<file path="src/rtl/pig_game_ctrl.sv">
// Running Pig game control: key edge detection, game-state sequencing,
// lane tracking, speed-dependent step tick and score keeping.
module pig_game_ctrl #(
    parameter int unsigned LANES    = 3,
    parameter int unsigned STEP_DIV = 2500000,
    parameter int unsigned SCORE_W  = 16
) (
    input  logic               clk25,
    input  logic               clr,
    input  logic               left,
    input  logic               right,
    input  logic               start,
    input  logic               ret,
    input  logic [2:0]         mode,
    input  logic               collide,
    output logic [1:0]         state,
    output logic [1:0]         lane,
    output logic [SCORE_W-1:0] score,
    output logic               step,
    output logic [2:0]         speed
);

    localparam int unsigned CNT_W = $clog2(STEP_DIV);
    localparam logic [1:0] LANE_MID = 2'(LANES / 2);
    localparam logic [1:0] LANE_MAX = 2'(LANES - 1);
    localparam logic [SCORE_W-1:0] SCORE_MAX = {SCORE_W{1'b1}};

    typedef enum logic [1:0] {
        S_IDLE  = 2'b00,
        S_RUN   = 2'b01,
        S_PAUSE = 2'b10,
        S_OVER  = 2'b11
    } state_t;

    state_t           st;
    logic             left_q;
    logic             right_q;
    logic             start_q;
    logic             ret_q;
    logic [CNT_W-1:0] cnt;

    logic             left_ev_c;
    logic             right_ev_c;
    logic             start_ev_c;
    logic             ret_ev_c;
    logic             mode_ok_c;
    logic [CNT_W-1:0] last_c;

    // Rising-edge events: a held key yields one event.
    assign left_ev_c  = left  & ~left_q;
    assign right_ev_c = right & ~right_q;
    assign start_ev_c = start & ~start_q;
    assign ret_ev_c   = ret   & ~ret_q;

    assign mode_ok_c = (mode >= 3'd1) && (mode <= 3'd5);

    // Terminal count of the step period; speed is always 1..5.
    assign last_c = CNT_W'((STEP_DIV >> (speed - 3'd1)) - 32'd1);

    assign state = st;

    always_ff @(posedge clk25 or negedge clr) begin
        if (!clr) begin
            st      <= S_IDLE;
            lane    <= LANE_MID;
            score   <= '0;
            step    <= 1'b0;
            speed   <= 3'd1;
            cnt     <= '0;
            left_q  <= 1'b0;
            right_q <= 1'b0;
            start_q <= 1'b0;
            ret_q   <= 1'b0;
        end else begin
            left_q  <= left;
            right_q <= right;
            start_q <= start;
            ret_q   <= ret;
            step    <= 1'b0;

            case (st)
                S_IDLE: begin
                    if (mode_ok_c) begin
                        speed <= mode;
                    end
                    if (start_ev_c) begin
                        st    <= S_RUN;
                        score <= '0;
                        lane  <= LANE_MID;
                        cnt   <= '0;
                    end
                end

                S_RUN: begin
                    // Collision wins over every other action in the cycle.
                    if (collide) begin
                        st <= S_OVER;
                    end else if (ret_ev_c) begin
                        st <= S_PAUSE;
                    end else begin
                        if (left_ev_c && !right_ev_c) begin
                            if (lane != 2'd0) begin
                                lane <= lane - 2'd1;
                            end
                        end else if (right_ev_c && !left_ev_c) begin
                            if (lane != LANE_MAX) begin
                                lane <= lane + 2'd1;
                            end
                        end

                        if (cnt == last_c) begin
                            cnt  <= '0;
                            step <= 1'b1;
                            if (score != SCORE_MAX) begin
                                score <= score + SCORE_W'(1);
                            end
                        end else begin
                            cnt <= cnt + CNT_W'(1);
                        end
                    end
                end

                S_PAUSE: begin
                    if (ret_ev_c) begin
                        st <= S_RUN;
                    end
                end

                S_OVER: begin
                    if (mode_ok_c) begin
                        speed <= mode;
                    end
                    if (start_ev_c) begin
                        st    <= S_RUN;
                        score <= '0;
                        lane  <= LANE_MID;
                        cnt   <= '0;
                    end else if (ret_ev_c) begin
                        st <= S_IDLE;
                    end
                end
            endcase
        end
    end

endmodule

</file>
<file path="config.mk">
export PLATFORM = ihp-sg13g2
export DESIGN_NAME = pig_game_ctrl
export DESIGN_NICKNAME = d
export VERILOG_FILES = /design/src/rtl/pig_game_ctrl.sv
export SDC_FILE = /design/constraint.sdc
export NUM_CORES = 1
export LEC_CHECK = 0
export ABC_AREA = 1
export CAP_MARGIN = 20
export CORE_MARGIN = 24
export CORE_UTILIZATION = 45
export CTS_CLUSTER_DIAMETER = 50
export DETAILED_ROUTE_END_ITERATION = 10
export DONT_BUFFER_PORTS = 1
export PLACE_DENSITY = 0.72
export SETUP_SLACK_MARGIN = 0.02
export SLEW_MARGIN = 30
export SYNTH_ARGS = -nofsm -noshare
export SYNTH_HDL_FRONTEND = slang
export SYNTH_SLANG_ARGS = --single-unit
</file>
<file path="constraint.sdc">
create_clock -name clk25 -period 1.9 [get_ports clk25]
set_clock_uncertainty 0.2 [all_clocks]
set_input_delay 0.38 -clock clk25 [delete_from_list [all_inputs] [get_ports clk25]]
set_output_delay 0.38 -clock clk25 [all_outputs]
set_load 0.01 [all_outputs]
</file>
<file path="ihp-sg13g2_excerpts/config.mk">
# Some lines of ihp-sg13g2/config.mk
# A value set with ?= is a default, which the design's own settings replace.
export DONT_USE_CELLS += \
sg13g2_lgcp_1 \
sg13g2_sighold \
sg13g2_slgcp_1 \
sg13g2_dfrbp_2
export CORE_MARGIN ?= 17.5
export PLACE_DENSITY ?= 0.65
export MIN_ROUTING_LAYER    ?= Metal2
export MAX_ROUTING_LAYER    ?= Metal5
</file>
<file path="ihp-sg13g2_excerpts/tech.lef">
# Some lines of ihp-sg13g2/lef/sg13g2_tech.lef
LAYER Metal2
  TYPE ROUTING ;
  DIRECTION VERTICAL ;
  PITCH 0.48 ;
  WIDTH 0.20 ;
END Metal2
LAYER Metal3
  TYPE ROUTING ;
  DIRECTION HORIZONTAL ;
  PITCH 0.42 ;
  WIDTH 0.20 ;
END Metal3
LAYER Metal4
  TYPE ROUTING ;
  DIRECTION VERTICAL ;
  PITCH 0.48 ;
  WIDTH 0.20 ;
END Metal4
LAYER Metal5
  TYPE ROUTING ;
  DIRECTION HORIZONTAL ;
  PITCH 0.42 ;
  WIDTH 0.20 ;
END Metal5
# Some lines of ihp-sg13g2/lef/sg13g2_stdcell.lef
SITE CoreSite
  CLASS CORE ;
  SIZE 0.48 BY 3.78 ;
END CoreSite
</file>
<file path="ihp-sg13g2_excerpts/setRC.tcl">
# Some lines of ihp-sg13g2/setRC.tcl
# Resistance in kohm and capacitance in pF, per um of wire. Final timing uses extracted values instead.
set_layer_rc -layer Metal2 -resistance 2.53519E-03 -capacitance 1.69121E-04
set_layer_rc -layer Metal3 -resistance 1.54329E-03 -capacitance 1.82832E-04
set_layer_rc -layer Metal4 -resistance 6.31424E-04 -capacitance 1.66454E-04
set_layer_rc -layer Metal5 -resistance 6.84051E-04 -capacitance 8.57431E-05
set_wire_rc -signal -resistance 2.07259E-03 -capacitance 1.73072E-04
set_wire_rc -clock -resistance 2.48603E-03 -capacitance 1.44812E-04
</file>
<file path="ihp-sg13g2_excerpts/cells.lib">
/* Parts of the Liberty data used for synthesis and timing (excerpt, values as in the source).
   Cells: for some kinds of gate, the type with the most instances after synthesis (run 1). Some
   cells of the worst setup path after synthesis (run 1) are included. Some of that path's arcs have
   their delay table, with only the index points near the path's slews and loads. Where several
   tables fit an arc's edges, the slowest sets its delay; tables that set no delay on this path are
   left out. The other tables are samples, cut to their first index points. Everything else is left
   out. */
/* ihp-sg13g2/lib/sg13g2_stdcell_typ_1p20V_25C.lib */
library (sg13g2_stdcell_typ_1p20V_25C) {
  delay_model : table_lookup;
  capacitive_load_unit (1,pf);
  leakage_power_unit : "1pW";
  time_unit : "1ns";
  voltage_unit : "1V";
  input_threshold_pct_fall : 50;
  input_threshold_pct_rise : 50;
  nom_temperature : 25;
  nom_voltage : 1.2;
  output_threshold_pct_fall : 50;
  output_threshold_pct_rise : 50;
  slew_lower_threshold_pct_fall : 20;
  slew_lower_threshold_pct_rise : 20;
  slew_upper_threshold_pct_fall : 80;
  slew_upper_threshold_pct_rise : 80;
  operating_conditions (sg13g2_stdcell_typ_1p20V_25C) {
    process : 1;
    temperature : 25;
    voltage : 1.2;
  }
  power_lut_template (POWER_7x7ds1) {
    variable_1 : input_transition_time;
    variable_2 : total_output_net_capacitance;
  }
  lu_table_template (TIMING_DELAY_7x7ds1) {
    variable_1 : input_net_transition;
    variable_2 : total_output_net_capacitance;
  }
  power_lut_template (passive_POWER_7x1ds1) {
    variable_1 : input_transition_time;
  }
  cell (sg13g2_a21oi_1) {
    area : 9.072;
    pin (Y) {
      direction : "output";
      function : "!((A1*A2)+B1)";
      timing () {
        related_pin : "B1";
        timing_sense : negative_unate;
        timing_type : combinational;
        when : "(A1 * !A2)";
        cell_fall (TIMING_DELAY_7x7ds1) {
          index_1 ("0.0186, 0.0966");
          index_2 ("0.001, 0.0234");
          values ( \
            "0.0222611, 0.0743531", \
            "0.0440485, 0.120523" \
          );
        }
      }
    }
    pin (A1) {
      direction : "input";
      capacitance : 0.00301392;
    }
    pin (A2) {
      direction : "input";
      capacitance : 0.00304949;
    }
    pin (B1) {
      direction : "input";
      capacitance : 0.00287829;
    }
  }
  cell (sg13g2_dfrbpq_1) {
    area : 48.9888;
    cell_leakage_power : 510.516;
    pin (Q) {
      direction : "output";
      function : "IQ";
    }
    pin (CLK) {
      direction : "input";
      capacitance : 0.00276968;
      internal_power () {
        rise_power (passive_POWER_7x1ds1) {
          index_1 ("0.0186, 0.0966, 0.174");
          values ( \
            "0.0110468, 0.0106605, 0.0106869" \
          );
        }
      }
    }
    pin (D) {
      direction : "input";
      capacitance : 0.00141962;
    }
    pin (RESET_B) {
      direction : "input";
      capacitance : 0.00508666;
    }
    ff (IQ,IQN) {
      clear : "RESET_B'";
      clocked_on : "CLK";
      next_state : "D";
    }
  }
  cell (sg13g2_inv_1) {
    area : 5.4432;
    cell_leakage_power : 63.0032;
    pin (Y) {
      direction : "output";
      function : "!(A)";
      timing () {
        related_pin : "A";
        timing_sense : negative_unate;
        timing_type : combinational;
        cell_fall (TIMING_DELAY_7x7ds1) {
          index_1 ("0.0186, 0.0966");
          index_2 ("0.001, 0.0234, 0.039");
          values ( \
            "0.0198838, 0.0721482, 0.106608", \
            "0.0396842, 0.11785, 0.155482" \
          );
        }
      }
    }
    pin (A) {
      direction : "input";
      capacitance : 0.00286745;
    }
  }
  cell (sg13g2_nand2_1) {
    area : 7.2576;
    cell_leakage_power : 81.2456;
    pin (Y) {
      direction : "output";
      function : "!(A*B)";
      timing () {
        related_pin : "A";
        timing_sense : negative_unate;
        timing_type : combinational;
        cell_fall (TIMING_DELAY_7x7ds1) {
          index_1 ("0.0186, 0.0966, 0.174");
          index_2 ("0.001, 0.0234");
          values ( \
            "0.0301493, 0.124142", \
            "0.0529312, 0.165599", \
            "0.0657727, 0.201198" \
          );
        }
      }
      internal_power () {
        related_pin : "B";
        rise_power (POWER_7x7ds1) {
          index_1 ("0.0186, 0.0966, 0.174");
          index_2 ("0.001, 0.0234");
          values ( \
            "0.00191815, 0.00206323", \
            "0.00176814, 0.00192937", \
            "0.00188254, 0.00186873" \
          );
        }
      }
    }
    pin (A) {
      direction : "input";
      capacitance : 0.00288593;
    }
    pin (B) {
      direction : "input";
      capacitance : 0.00297812;
    }
  }
  cell (sg13g2_nor2_2) {
    area : 10.8864;
    pin (Y) {
      direction : "output";
      function : "!(A+B)";
      timing () {
        related_pin : "B";
        timing_sense : negative_unate;
        timing_type : combinational;
        cell_rise (TIMING_DELAY_7x7ds1) {
          index_1 ("0.0186, 0.0966");
          index_2 ("0.001, 0.0234");
          values ( \
            "0.0310609, 0.0993172", \
            "0.0515849, 0.133242" \
          );
        }
      }
    }
    pin (A) {
      direction : "input";
      capacitance : 0.00580332;
    }
    pin (B) {
      direction : "input";
      capacitance : 0.00560432;
    }
  }
}
</file>
### The excerpt's cells in the synthesized netlist (run 1)

Cells by type
* nand2_1: number 97, total area 704.0 um^2
* dfrbpq_1: number 50, total area 2449.4 um^2
* inv_1: number 49, total area 266.7 um^2
* a21oi_1: number 29, total area 263.1 um^2
* nor2_2: number 6, total area 65.3 um^2
* other types (22): number 172, total area 1703.6 um^2
* all cells: number 403, total area 5452.2 um^2

### Worst setup path after synthesis (run 1), arc by arc

OpenSTA, ideal clock, no wires.

* kind: in2reg
* input arrival: 0.3800 ns

Arc by arc
* inv_1: pins A to Y, edges rise to fall, input transition 0.0000 ns, load 0.0028 pF, arc delay 0.0190 ns, arrival at the output 0.3990 ns
* nor2_1: pins B to Y, edges fall to rise, input transition 0.0122 ns, load 0.0095 pF, arc delay 0.0833 ns, arrival at the output 0.4823 ns
* nand2_1: pins B to Y, edges rise to fall, input transition 0.0954 ns, load 0.0081 pF, arc delay 0.0929 ns, arrival at the output 0.5751 ns
* nand2_1: pins B to Y, edges fall to rise, input transition 0.0770 ns, load 0.0141 pF, arc delay 0.0907 ns, arrival at the output 0.6658 ns
* inv_1: pins A to Y, edges rise to fall, input transition 0.0787 ns, load 0.0112 pF, arc delay 0.0678 ns, arrival at the output 0.7337 ns
* nor2_2: pins B to Y, edges fall to rise, input transition 0.0507 ns, load 0.0110 pF, arc delay 0.0726 ns, arrival at the output 0.8063 ns
* nand2_1: pins A to Y, edges rise to fall, input transition 0.0680 ns, load 0.0057 pF, arc delay 0.0667 ns, arrival at the output 0.8730 ns
* nor2_1: pins B to Y, edges fall to rise, input transition 0.0529 ns, load 0.0058 pF, arc delay 0.0753 ns, arrival at the output 0.9483 ns
* nand2_1: pins A to Y, edges rise to fall, input transition 0.0722 ns, load 0.0087 pF, arc delay 0.0826 ns, arrival at the output 1.0309 ns
* nor2_1: pins B to Y, edges fall to rise, input transition 0.0691 ns, load 0.0088 pF, arc delay 0.0990 ns, arrival at the output 1.1299 ns
* nand2_1: pins A to Y, edges rise to fall, input transition 0.0973 ns, load 0.0087 pF, arc delay 0.0919 ns, arrival at the output 1.2218 ns
* nor2_1: pins B to Y, edges fall to rise, input transition 0.0730 ns, load 0.0058 pF, arc delay 0.0820 ns, arrival at the output 1.3038 ns
* nand2_1: pins A to Y, edges rise to fall, input transition 0.0758 ns, load 0.0059 pF, arc delay 0.0703 ns, arrival at the output 1.3741 ns
* nand2_1: pins A to Y, edges fall to rise, input transition 0.0552 ns, load 0.0030 pF, arc delay 0.0390 ns, arrival at the output 1.4131 ns
* a21oi_1: pins B1 to Y, edges rise to fall, input transition 0.0412 ns, load 0.0014 pF, arc delay 0.0297 ns, arrival at the output 1.4428 ns

* arrival time: 1.4428 ns
* data required time: 1.5769 ns
* slack: 0.1340 ns

==> metrics.csv, run 1 <==
metric,value,unit
result of the run,completed,
gpl congestion,0.480,
setup TNS,0,ns
share of post-route cells with drive strength above 1,18.3,%
syn_nets,413,
Final Hold Violating Endpoints,0,
remaining antenna violation count,0,
Metal4 WL post-DR,579,um
pins over their fanout limit,0,
top routing layer used,Metal4,
post-layout min period,1.83,ns
Num CTS Buffers,9,
count of cell types in the netlist,27,
clock-pin slew on the worst setup and hold paths,0.05,ns
Vias,2713,
cell area power density,588,nW/um^2
# rows,28,
total grt overflow,0,
final cell count without fillers,464,
HPWL after DPL,7.51,mm
Die X,158,um
Layout area overhead,14.2,%
I/O pin cnt,34,
H-tree depth,3,
Worst Hold Class,in2async,
Highest Clock Rate,0.545,GHz
Final period util,96.5,%
crit path kind,reg2reg,
"area leader, netlist",dfrbpq_1,
Tot GR Track Use,5.57,%
Layout Nets,470,
Die H,158,um
Starting Density,46.9,%
pin count of the biggest net entering global routing,51,
vias per cell,5.85,
placed cell areas,5560,um^2
CP required,1.82,ns
Die Area,25000,um^2
diode count,0,
Pre-Repair DR Iteration Count,4,
"CP delay by family, top",simple AND/OR/NAND/NOR gates,
Max Buffers Root-to-Sink,2,
critical-path cell list,buf_8 > buf_8 > nand2_1 > a21oi_2 > nor2_2 > nand2_1 > nor2_2 > nand2_2 > nor2_2 > nand3_1 > nand2_1 > nand2_2 > nor2_2 > buf_8 > nand3b_1 > nand2_1,
Metal2 wire length,5.19,mm
Max VDD drop,9.19,mV
Tapcells,0,
minimum hold slack,0.0428,ns
critical path launch point type,register,
critical path arrival,1.75,ns
top cell type's share of synthesized area,44.9,%
Max stage delay on crit path,0.24,ns
"Clk Latency, worst-skew pair",0.23,ns
fill count,675,
core region area,11600,um^2
Crit path buffers/inverters,3,
initial antenna violation count,0,
measured slew at the worst slew-check pin,0.187,ns
LEAKAGE,365,nW
"Seq/Total Area, Yosys",44.9,%
initial DRC count,168,
max-cap viol count,0,
dpl cells,427,
root buffer cell,buf_4,
DR WL Metal3,4.31,mm
RSZ-0062 raised after global routing,true,
CTS Sinks,50,
most area-consuming cells after synthesis,"dfrbpq_1 45%, nand2_1 13%, nor2_1 5.7%, inv_1 4.9%, a21oi_1 4.8%",
drt drc,0,
vias in the first global route,2618,
Yosys Warn Count,1,
CP Max Fanout,7,
Post-Syn Instances,403,
final WL,10.1,mm
CP max-delay cell,dfrbpq_2,
CTS tree,built,
post-route cell area,6230,um^2
first-pass GRT wire length,16.0,mm
syn avg cell area,13.5,um^2
CP endpoint kind,register,
Yosys reg bits,50,
total chip power,0.00366,W
relative slew slack,92.5,%
post-DR wirelength/cell,21.7,um
Port-buffer cells,0,
Netlist Area Pre-Place,5450,um^2
final setup fails,0,
Final Max Tran Viols,0,
final cells by class:
class,instances,area [um^2],share of cell area [%]
Multi-Input combinational cell,292,2730,43.8
Sequential cell,50,2460,39.6
Timing Repair Buffer,55,559,8.98
Inverter,52,310,4.98
Clock buffer,9,131,2.10
Clock inverter,6,32.7,0.525
logic make-up after synthesis:
family / count (synthesis) / share of synthesized area (%)
simple gates: 220 / 33.7
buf+inv: 61 / 7.82
compound gates: 58 / 9.85
flops: 50 / 44.9
xor+xnor: 14 / 3.73
layout by cell type (no fill, tap or decap), types with 2 or more instances in the layout:
cell type	count
nand2_1	80
inv_1	53
dfrbpq_1	42
buf_1	38
nor2_1	29
o21ai_1	25
a21oi_1	25
nand3_1	24
nand2_2	22
nor2_2	20
xnor2_1	14
nand2b_1	10
buf_4	10
and3_1	9
dfrbpq_2	8
nor3_1	6
buf_8	6
dlygate4sd3_1	5
buf_2	5
a21oi_2	4
nor2b_1	4
nand4_1	4
nor3_2	4
and2_1	3
inv_2	2
inv_4	2
nand3b_1	2
a22oi_1	2
a21o_1	2
power breakdown:
part	switching [W]	total, W	internal (W)
combinational	0.000813	0.00139	0.000580
sequential	0.000146	0.00184	0.00169
clock	0.000245	0.000430	0.000184
total	0.00120	0.00366	0.00246
Yosys cell counts:
cell,number
a21o_1,2
buf_1,5
a22oi_1,2
nand2b_1,10
and2_1,3
a21oi_1,29
nand2_2,5
xnor2_1,14
nor3_1,7
nand2_1,97
nand3b_1,2
inv_1,49
o21ai_1,25
nor4_1,1
or3_1,1
nor2_1,43
buf_8,4
nor3_2,3
or2_1,1
nand4_1,4
and3_1,9
dfrbpq_1,50
nand3_1,24
inv_2,1
nor2b_1,4
nor2_2,6
inv_4,2
flip-flops by register name, indices dropped and copies added (netlist names):
signal,count
right_q,1
step,1
lane,2
start_q,1
state,2
score,16
ret_q,1
left_q,1
cnt,22
speed,3
routing by layer:
layer	global-route usage, %	up-vias
Metal5	0	-
Metal4	0.0556	0
Metal3	8.87	82
Metal2	13.9	1186
Metal1	-	1445
repair_timing:
item / in CTS / in global routing
gates resized for setup: 4 / 67
setup endpoints to repair: 18 / 36
endpoints found under the hold margin: 4 / 1
hold buffers: 4 / 1
pin swaps: 1 / 29
setup buffers: 2 / 15
worst paths after layout:
check                                     startpoint               endpoint  slack [ns]  cells after the start
worst max-delay path            speed[1]$_DFFE_PN0P_  score[10]$_DFFE_PN0P_        0.07                     16
worst min-delay path                             clr   score[5]$_DFFE_PN0P_        0.04                      0
worst max register to register  speed[1]$_DFFE_PN0P_  score[10]$_DFFE_PN0P_        0.07                     16
worst min register to register    cnt[9]$_DFFE_PN0P_    cnt[10]$_DFFE_PN0P_        0.12                      2
max in group asynchronous                        clr     cnt[3]$_DFFE_PN0P_        1.43                      0
min in group clk25                           mode[1]   speed[1]$_DFFE_PN0P_        0.08                      2
per-stage QoR:
step | utilization, % | setup WS [ns]
after floorplan | - | 0.134
after global placement | 47.8 | 0.000948
after detailed placement | 47.8 | -0.0213
after CTS | 50.0 | 0.0242
after global routing | 53.5 | -0.0645
final | 53.5 | 0.0666
Note: power is estimated with default switching activity, not from simulation.
==> inputs of run 2 (changes only) <==
--- a/config.mk
+++ b/config.mk
@@ -8,11 +8,11 @@
 export ABC_AREA = 1
 export CAP_MARGIN = 20
 export CORE_MARGIN = 24
-export CORE_UTILIZATION = 45
+export CORE_UTILIZATION = 43
 export CTS_CLUSTER_DIAMETER = 50
 export DETAILED_ROUTE_END_ITERATION = 10
 export DONT_BUFFER_PORTS = 1
-export PLACE_DENSITY = 0.72
+export PLACE_DENSITY = 0.7
 export SETUP_SLACK_MARGIN = 0.02
 export SLEW_MARGIN = 30
 export SYNTH_ARGS = -nofsm -noshare
==> run 2 against run 1 <==
  * Combinational power shrank 6%
  * Critical path depth did not move
  * Critical endpoint is now score[11]$_DFFE_PN0P_
  * Worst hold slack worse by 0.0020 ns
  * Fmax shrank 0.92%
  * Global-route usage down 0.35 points
  * Count of clock-buffer cells in the layout is the same
  * Sequential cell count did not move
  * Cell count grew 0.65%
  * Sequential share of layout area is 0.57 points higher
==> metrics.csv, run 2 (synthesis gave the netlist of run 1 again) <==
metric,value,unit,change
result of the run,completed,,
"Clk Latency, worst-skew pair",0.23,ns,about the same
critical path launch point type,register,,
CTS tree,built,,
Tot GR Track Use,5.22,%,-0.35 points
largest registers,"cnt x22, score x16, speed x3",,
sequential cell area,2460,um^2,unchanged
first-pass GRT wire length,15.7,mm,-2.0%
Die Area,25800,um^2,+3.2%
Pre-Repair DR Iteration Count,4,,unchanged
remaining antenna violation count,0,,unchanged
CP Max Fanout,7,,unchanged
measured slew at the worst slew-check pin,0.187,ns,-0.000336 ns
relative slew slack,92.6,%,about the same
drt drc,0,,unchanged
Layout Nets,473,,+0.64%
CP max-delay cell,dfrbpq_2,,
CP endpoint kind,register,,
post-DR wirelength/cell,21.4,um,-1.5%
area of the multi-input gates,2670,um^2,-2.3%
Layout area overhead,12.5,%,
Final Max Tran Viols,0,,unchanged
Starting Density,44.3,%,-2.6 points
crit path kind,reg2reg,,
final cell count without fillers,467,,+0.65%
max FFs per register,22,,unchanged
Max stage delay on crit path,0.24,ns,about the same
CTS Sinks,50,,unchanged
CP required,1.81,ns,about the same
share of post-route cells with drive strength above 1,14.6,%,-3.8 points
final setup fails,0,,unchanged
Tapcells,0,,unchanged
Die H,161,um,+1.6%
initial antenna violation count,0,,unchanged
core region area,12300,um^2,+5.8%
Worst Hold Class,in2async,,
diode count,0,,unchanged
"leading cell type in the layout, fill and taps excluded",nand2_1,,
final WL,9.99,mm,-0.91%
minimum hold slack,0.0408,ns,-0.00204 ns
setup TNS,0,ns,unchanged
dpl cells,427,,unchanged
pins over their fanout limit,0,,unchanged
Final period util,97.4,%,+0.89 points
I/O pin cnt,34,,unchanged
Num CTS Buffers,9,,unchanged
critical-path cell list,nor2_2 > inv_4 > nand2_1 > nand2_1 > nand2_1 > nand2_1 > nor2_2 > nand2_2 > nor2_2 > nand3_1 > nand2_2 > nand2_2 > nor2_2 > buf_8 > nand2_1 > a21oi_1,,
Die X,161,um,+1.6%
Highest Clock Rate,0.540,GHz,-0.92%
critical path arrival,1.76,ns,about the same
total grt overflow,0,,unchanged
gpl congestion,0.470,,-2.1%
Vias,2708,,-0.18%
LEAKAGE,407,nW,+11%
Max VDD drop,6.74,mV,-27%
HPWL after DPL,7.38,mm,-1.8%
# rows,29,,+3.6%
max-cap viol count,0,,unchanged
vias per cell,5.80,,-0.83%
RSZ-0062 raised after global routing,true,,
cell area power density,582,nW/um^2,-1.1%
H-tree depth,3,,unchanged
most frequent cells in the layout,"87 x nand2_1, 51 x inv_1, 45 x buf_1",,
vias in the first global route,2632,,+0.53%
initial DRC count,142,,-15%
clock-pin slew on the worst setup and hold paths,0.05,ns,about the same
root buffer cell,buf_4,,
pin count of the biggest net entering global routing,51,,unchanged
Top reg by flops,cnt,,
post-layout min period,1.85,ns,+0.0170 ns
fill count,753,,+12%
Max Buffers Root-to-Sink,2,,unchanged
Final Hold Violating Endpoints,0,,unchanged
"most used cell, CP",nand2_1,,
Port-buffer cells,0,,unchanged
run 2: where the power goes:
part / internal (W) / total, W / switching, W
sequential: 0.00169 / 0.00184 / 0.000149
clock: 0.000184 / 0.000421 / 0.000236
combinational: 0.000523 / 0.00131 / 0.000784
total: 0.00240 / 0.00357 / 0.00117
run 2: final cells by class:
cell class                      count  area share, %
Multi-Input combinational cell    292           43.5
Sequential cell                    50           40.2
Timing Repair Buffer               58           8.55
Inverter                           52           5.17
Clock buffer                        9           2.13
Clock inverter                      6          0.532
run 2: worst max-delay path: cells and delay by family (launching register included):
family | cells | cell delay [ns]
buffers and inverters | 2 | 0.19
AOI/OAI and AO/OA | 1 | 0.06
DFF | 1 | 0.24
and+or+nand+nor | 13 | 1.04
run 2: final timing paths:
check | start | endpoint | slack (ns) | depth (start not counted)
worst max-delay path | speed[0]$_DFFE_PN1P_ | score[11]$_DFFE_PN0P_ | 0.05 | 16
worst min-delay path | clr | score[6]$_DFFE_PN0P_ | 0.04 | 0
worst max register to register | speed[0]$_DFFE_PN1P_ | score[11]$_DFFE_PN0P_ | 0.05 | 16
worst min register to register | cnt[7]$_DFFE_PN0P_ | cnt[8]$_DFFE_PN0P_ | 0.14 | 2
max in group asynchronous | clr | cnt[13]$_DFFE_PN0P_ | 1.41 | 0
min in group clk25 | mode[1] | speed[1]$_DFFE_PN0P_ | 0.08 | 2
run 2: through the flow:
stage / cell area [um^2] / power, W / worst slack (ns) / utilization [%]
floorplan: 5450 / 0.00270 / 0.134 / -
global placement: 5560 / 0.00291 / 0.00120 / 45.2
detailed placement: 5560 / 0.00294 / -0.0160 / 45.2
CTS: 5810 / 0.00338 / 0.0307 / 47.2
global route: 6140 / 0.00381 / -0.0779 / 49.8
finish: 6140 / 0.00357 / 0.0496 / 49.8
run 2: layer usage:
layer / wire [um] / vias up / part of all wire, % / global-route usage (%)
Metal2: 5270 / 1204 / 53 / 12.9
Metal1: - / 1447 / - / -
Metal5: 0 / - / 0 / 0
Metal3: 4310 / 57 / 43 / 8.45
Metal4: 397 / 0 / 4.0 / 0.0174
run 2: what timing repair did:
action | in CTS | in global routing
pin swaps | 1 | 18
gates resized for setup | 4 | 46
hold buffers | 4 | 1
setup endpoints to repair | 25 | 33
endpoints found under the hold margin | 4 | 1
setup buffers | 2 | 18
cloned | 0 | 0
==> inputs of run 3 (changes only) <==
--- a/config.mk
+++ b/config.mk
@@ -5,7 +5,6 @@
 export SDC_FILE = /design/constraint.sdc
 export NUM_CORES = 1
 export LEC_CHECK = 0
-export ABC_AREA = 1
 export CAP_MARGIN = 20
 export CORE_MARGIN = 24
 export CORE_UTILIZATION = 43
==> run 3 against run 2 <==
  * The flow now finishes with violations (negative setup slack)
  * Global-route usage increased by 0.75 points
  * Final area up 4.8%
  * Power shrank 3.0%
  * Non-clock buffer count up 11
  * Wire length grew 16%
==> metrics.csv, run 3 <==
metric,value,unit,change
R2R cell count,10,,-6
Synth Flop Type,dfrbpq_1,,
share of post-route cells with drive strength above 1,9.91,%,-4.6 points
critical path launch point type,register,,
most frequent cells in the layout,"48 x o21ai_1, 48 x dfrbpq_1, 48 x buf_1",,
RSZ-0062 raised after global routing,true,,
count of cell types in the netlist,36,,+33%
fin worst setup slack,-0.0340,ns,-0.0836 ns
hold depth,1,,
vias in the first global route,2831,,+7.6%
Num CTS Buffers,9,,unchanged
max FFs per register,22,,unchanged
syn avg cell area,15.0,um^2,+11%
measured slew at the worst slew-check pin,0.219,ns,+0.0323 ns
syn_nets,401,,-2.9%
failing checks,negative setup slack,,
beginning of the critical path,speed[2]$_DFFE_PN0P_,,
Netlist Area Pre-Place,5870,um^2,+7.7%
most area-consuming cells after synthesis,"dfrbpq_1 42%, o21ai_1 7.4%, nor2_1 4.8%, nand3_1 4.8%, xor2_1 3.7%",,
CP Max Fanout,6,,-1
post-DR wirelength/cell,25.5,um,+19%
first-pass GRT wire length,18.4,mm,+17%
pins over their fanout limit,0,,unchanged
result of the run,"complete, but fails checks",,
LEAKAGE,452,nW,+11%
gpl congestion,0.481,,+2.4%
"Clk Latency, worst-skew pair",0.24,ns,about the same
H-tree depth,3,,unchanged
Max Buffers Root-to-Sink,2,,unchanged
CTS tree,built,,
Layout Nets,460,,-2.7%
clock-pin slew on the worst setup and hold paths,0.05,ns,about the same
Tot GR Track Use,5.97,%,+0.75 points
Vias,2997,,+11%
total grt overflow,0,,unchanged
I/O pin cnt,34,,unchanged
crit path kind,reg2reg,,
Starting Density,44.4,%,+0.11 points
post-route cell area,6430,um^2,+4.8%
Post-Syn Instances,391,,-3.0%
initial antenna violation count,0,,unchanged
Yosys reg bits,50,,unchanged
Die X,165,um,+2.6%
cell area power density,539,nW/um^2,-7.4%
most numerous cell in the Yosys netlist,dfrbpq_1,,
drt drc,0,,unchanged
diode count,0,,unchanged
Port-buffer cells,0,,unchanged
"area leader, netlist",dfrbpq_1,,
remaining antenna violation count,0,,unchanged
final setup fails,14,,+14
final cell count without fillers,454,,-2.8%
Die Area,27200,um^2,+5.4%
HPWL after DPL,8.56,mm,+16%
Final Max Tran Viols,0,,unchanged
Die H,165,um,+2.6%
CP endpoint kind,register,,
initial DRC count,277,,+95%
placed cell areas,6030,um^2,+8.3%
max-cap viol count,0,,unchanged
Crit Reg-Reg Startpoint,speed[2]$_DFFE_PN0P_,,
CP required,1.82,ns,about the same
# rows,30,,+3.4%
final core utilization,48.6,%,-1.2 points
Tapcells,0,,unchanged
Max VDD drop,4.34,mV,-36%
relative slew slack,91.3,%,-1.3 points
dpl cells,424,,-0.70%
final WL,11.6,mm,+16%
Final period util,102,%,+4.4 points
Highest Clock Rate,0.517,GHz,-4.3%
top cell type's share of synthesized area,41.7,%,-3.2 points
"Seq/Total Area, Yosys",41.7,%,-3.2 points
largest registers,"cnt x22, score x16, speed x3",,
Yosys Warn Count,1,,unchanged
HP Start,mode[1],,
Top reg by flops,cnt,,
fill count,781,,+3.7%
critical path arrival,1.86,ns,+0.10 ns
Final Hold Violating Endpoints,0,,unchanged
CTS Sinks,50,,unchanged
Pre-Repair DR Iteration Count,5,,+1
Layout area overhead,9.49,%,
post-layout min period,1.93,ns,+0.0836 ns
Post-synth top cells,"50 x dfrbpq_1, 48 x o21ai_1, 39 x nor2_1, 31 x nand3_1, 27 x nand2_1",,
pin count of the biggest net entering global routing,51,,unchanged
Worst Hold Class,in2reg,,
root buffer cell,buf_4,,
vias per cell,6.60,,+14%
DP Worst Slack,-0.0818,ns,-0.0657 ns
core region area,13200,um^2,+7.4%
## run 3: changes by cell type after synthesis, moves of 7 or more
cell	previous run	this run
xor2_1	0	15
a21oi_1	29	18
inv_1	49	17
nand3_1	24	31
o21ai_1	25	48
nand2_1	97	27
and2_1	3	16
buf_2	0	8
## run 3: final timing paths
check,slack (ns),endpoint
hold reg to reg,0.15,score[15]$_DFFE_PN0P_
setup / recovery,-0.03,score[2]$_DFFE_PN0P_
hold / removal,0.02,speed[2]$_DFFE_PN0P_
max in group asynchronous,1.43,cnt[15]$_DFFE_PN0P_
setup reg to reg,-0.03,score[2]$_DFFE_PN0P_
min in group asynchronous,0.04,score[0]$_DFFE_PN0P_
## run 3: final cells by class
type / instances / area [um^2] / share of cell area [%]
Sequential cell: 50 / 2450 / 38.2
Clock buffer: 9 / 131 / 2.03
Clock inverter: 6 / 32.7 / 0.508
Timing Repair Buffer: 69 / 662 / 10.3
Inverter: 17 / 92.5 / 1.44
Multi-Input combinational cell: 303 / 3060 / 47.6
## run 3: power by group
| part | switching (W) | total (W) | internal, W |
|---|---|---|---|
| logic | 0.000724 | 0.00125 | 0.000529 |
| clock network | 0.000251 | 0.000436 | 0.000184 |
| registers | 0.000121 | 0.00178 | 0.00166 |
## run 3: layer usage
metal | GRT usage (%) | up-vias | routed length, um
Metal3 | 9.05 | 114 | 5000
Metal4 | 0 | 9 | 571
Metal5 | 0 | - | 59
Metal1 | - | 1517 | -
Metal2 | 15.6 | 1357 | 5970
## run 3: through the flow
step	hold WS (ns)	power (W)	TNS, ns
4_1_cts	0.000732	0.00343	-0.00165
2_1_floorplan	0.105	0.00263	0
6_report	0.0235	0.00347	-0.272
3_5_place_dp	0.144	0.00295	-0.522
3_3_place_gp	0.138	0.00291	-0.0657
5_1_grt	0.00909	0.00367	-2.63
## run 3: worst max-delay path: stages, from the launching register on
cell,delay (ns)
dfrbpq_2,0.23
buf_2,0.11
nand2_1,0.09
nand2_1,0.07
nand4_1,0.13
a221oi_1,0.23
and4_2,0.26
nand3_1,0.12
buf_2,0.13
or4_2,0.20
nand3_1,0.05
## run 3: cell families (layout without fill, tap and decap cells)
family	Yosys count	count (layout)	synth area share [%]
AND/OR/NAND/NOR	192	192	30.8
AO/OA/AOI/OAI	80	80	13.1
flip-flops	50	50	41.7
buffers and inverters	38	101	6.55
XOR/XNOR	29	29	7.17
multiplexers	2	2	0.618
## run 3: what timing repair did
action | 4_1_cts | 5_1_grt
endpoints found under the setup margin | 30 | 32
pin swaps | 13 | 8
hold buffers | 4 | 2
gates resized for setup | 9 | 9
setup buffers | 8 | 1
hold endpoints to repair | 4 | 2
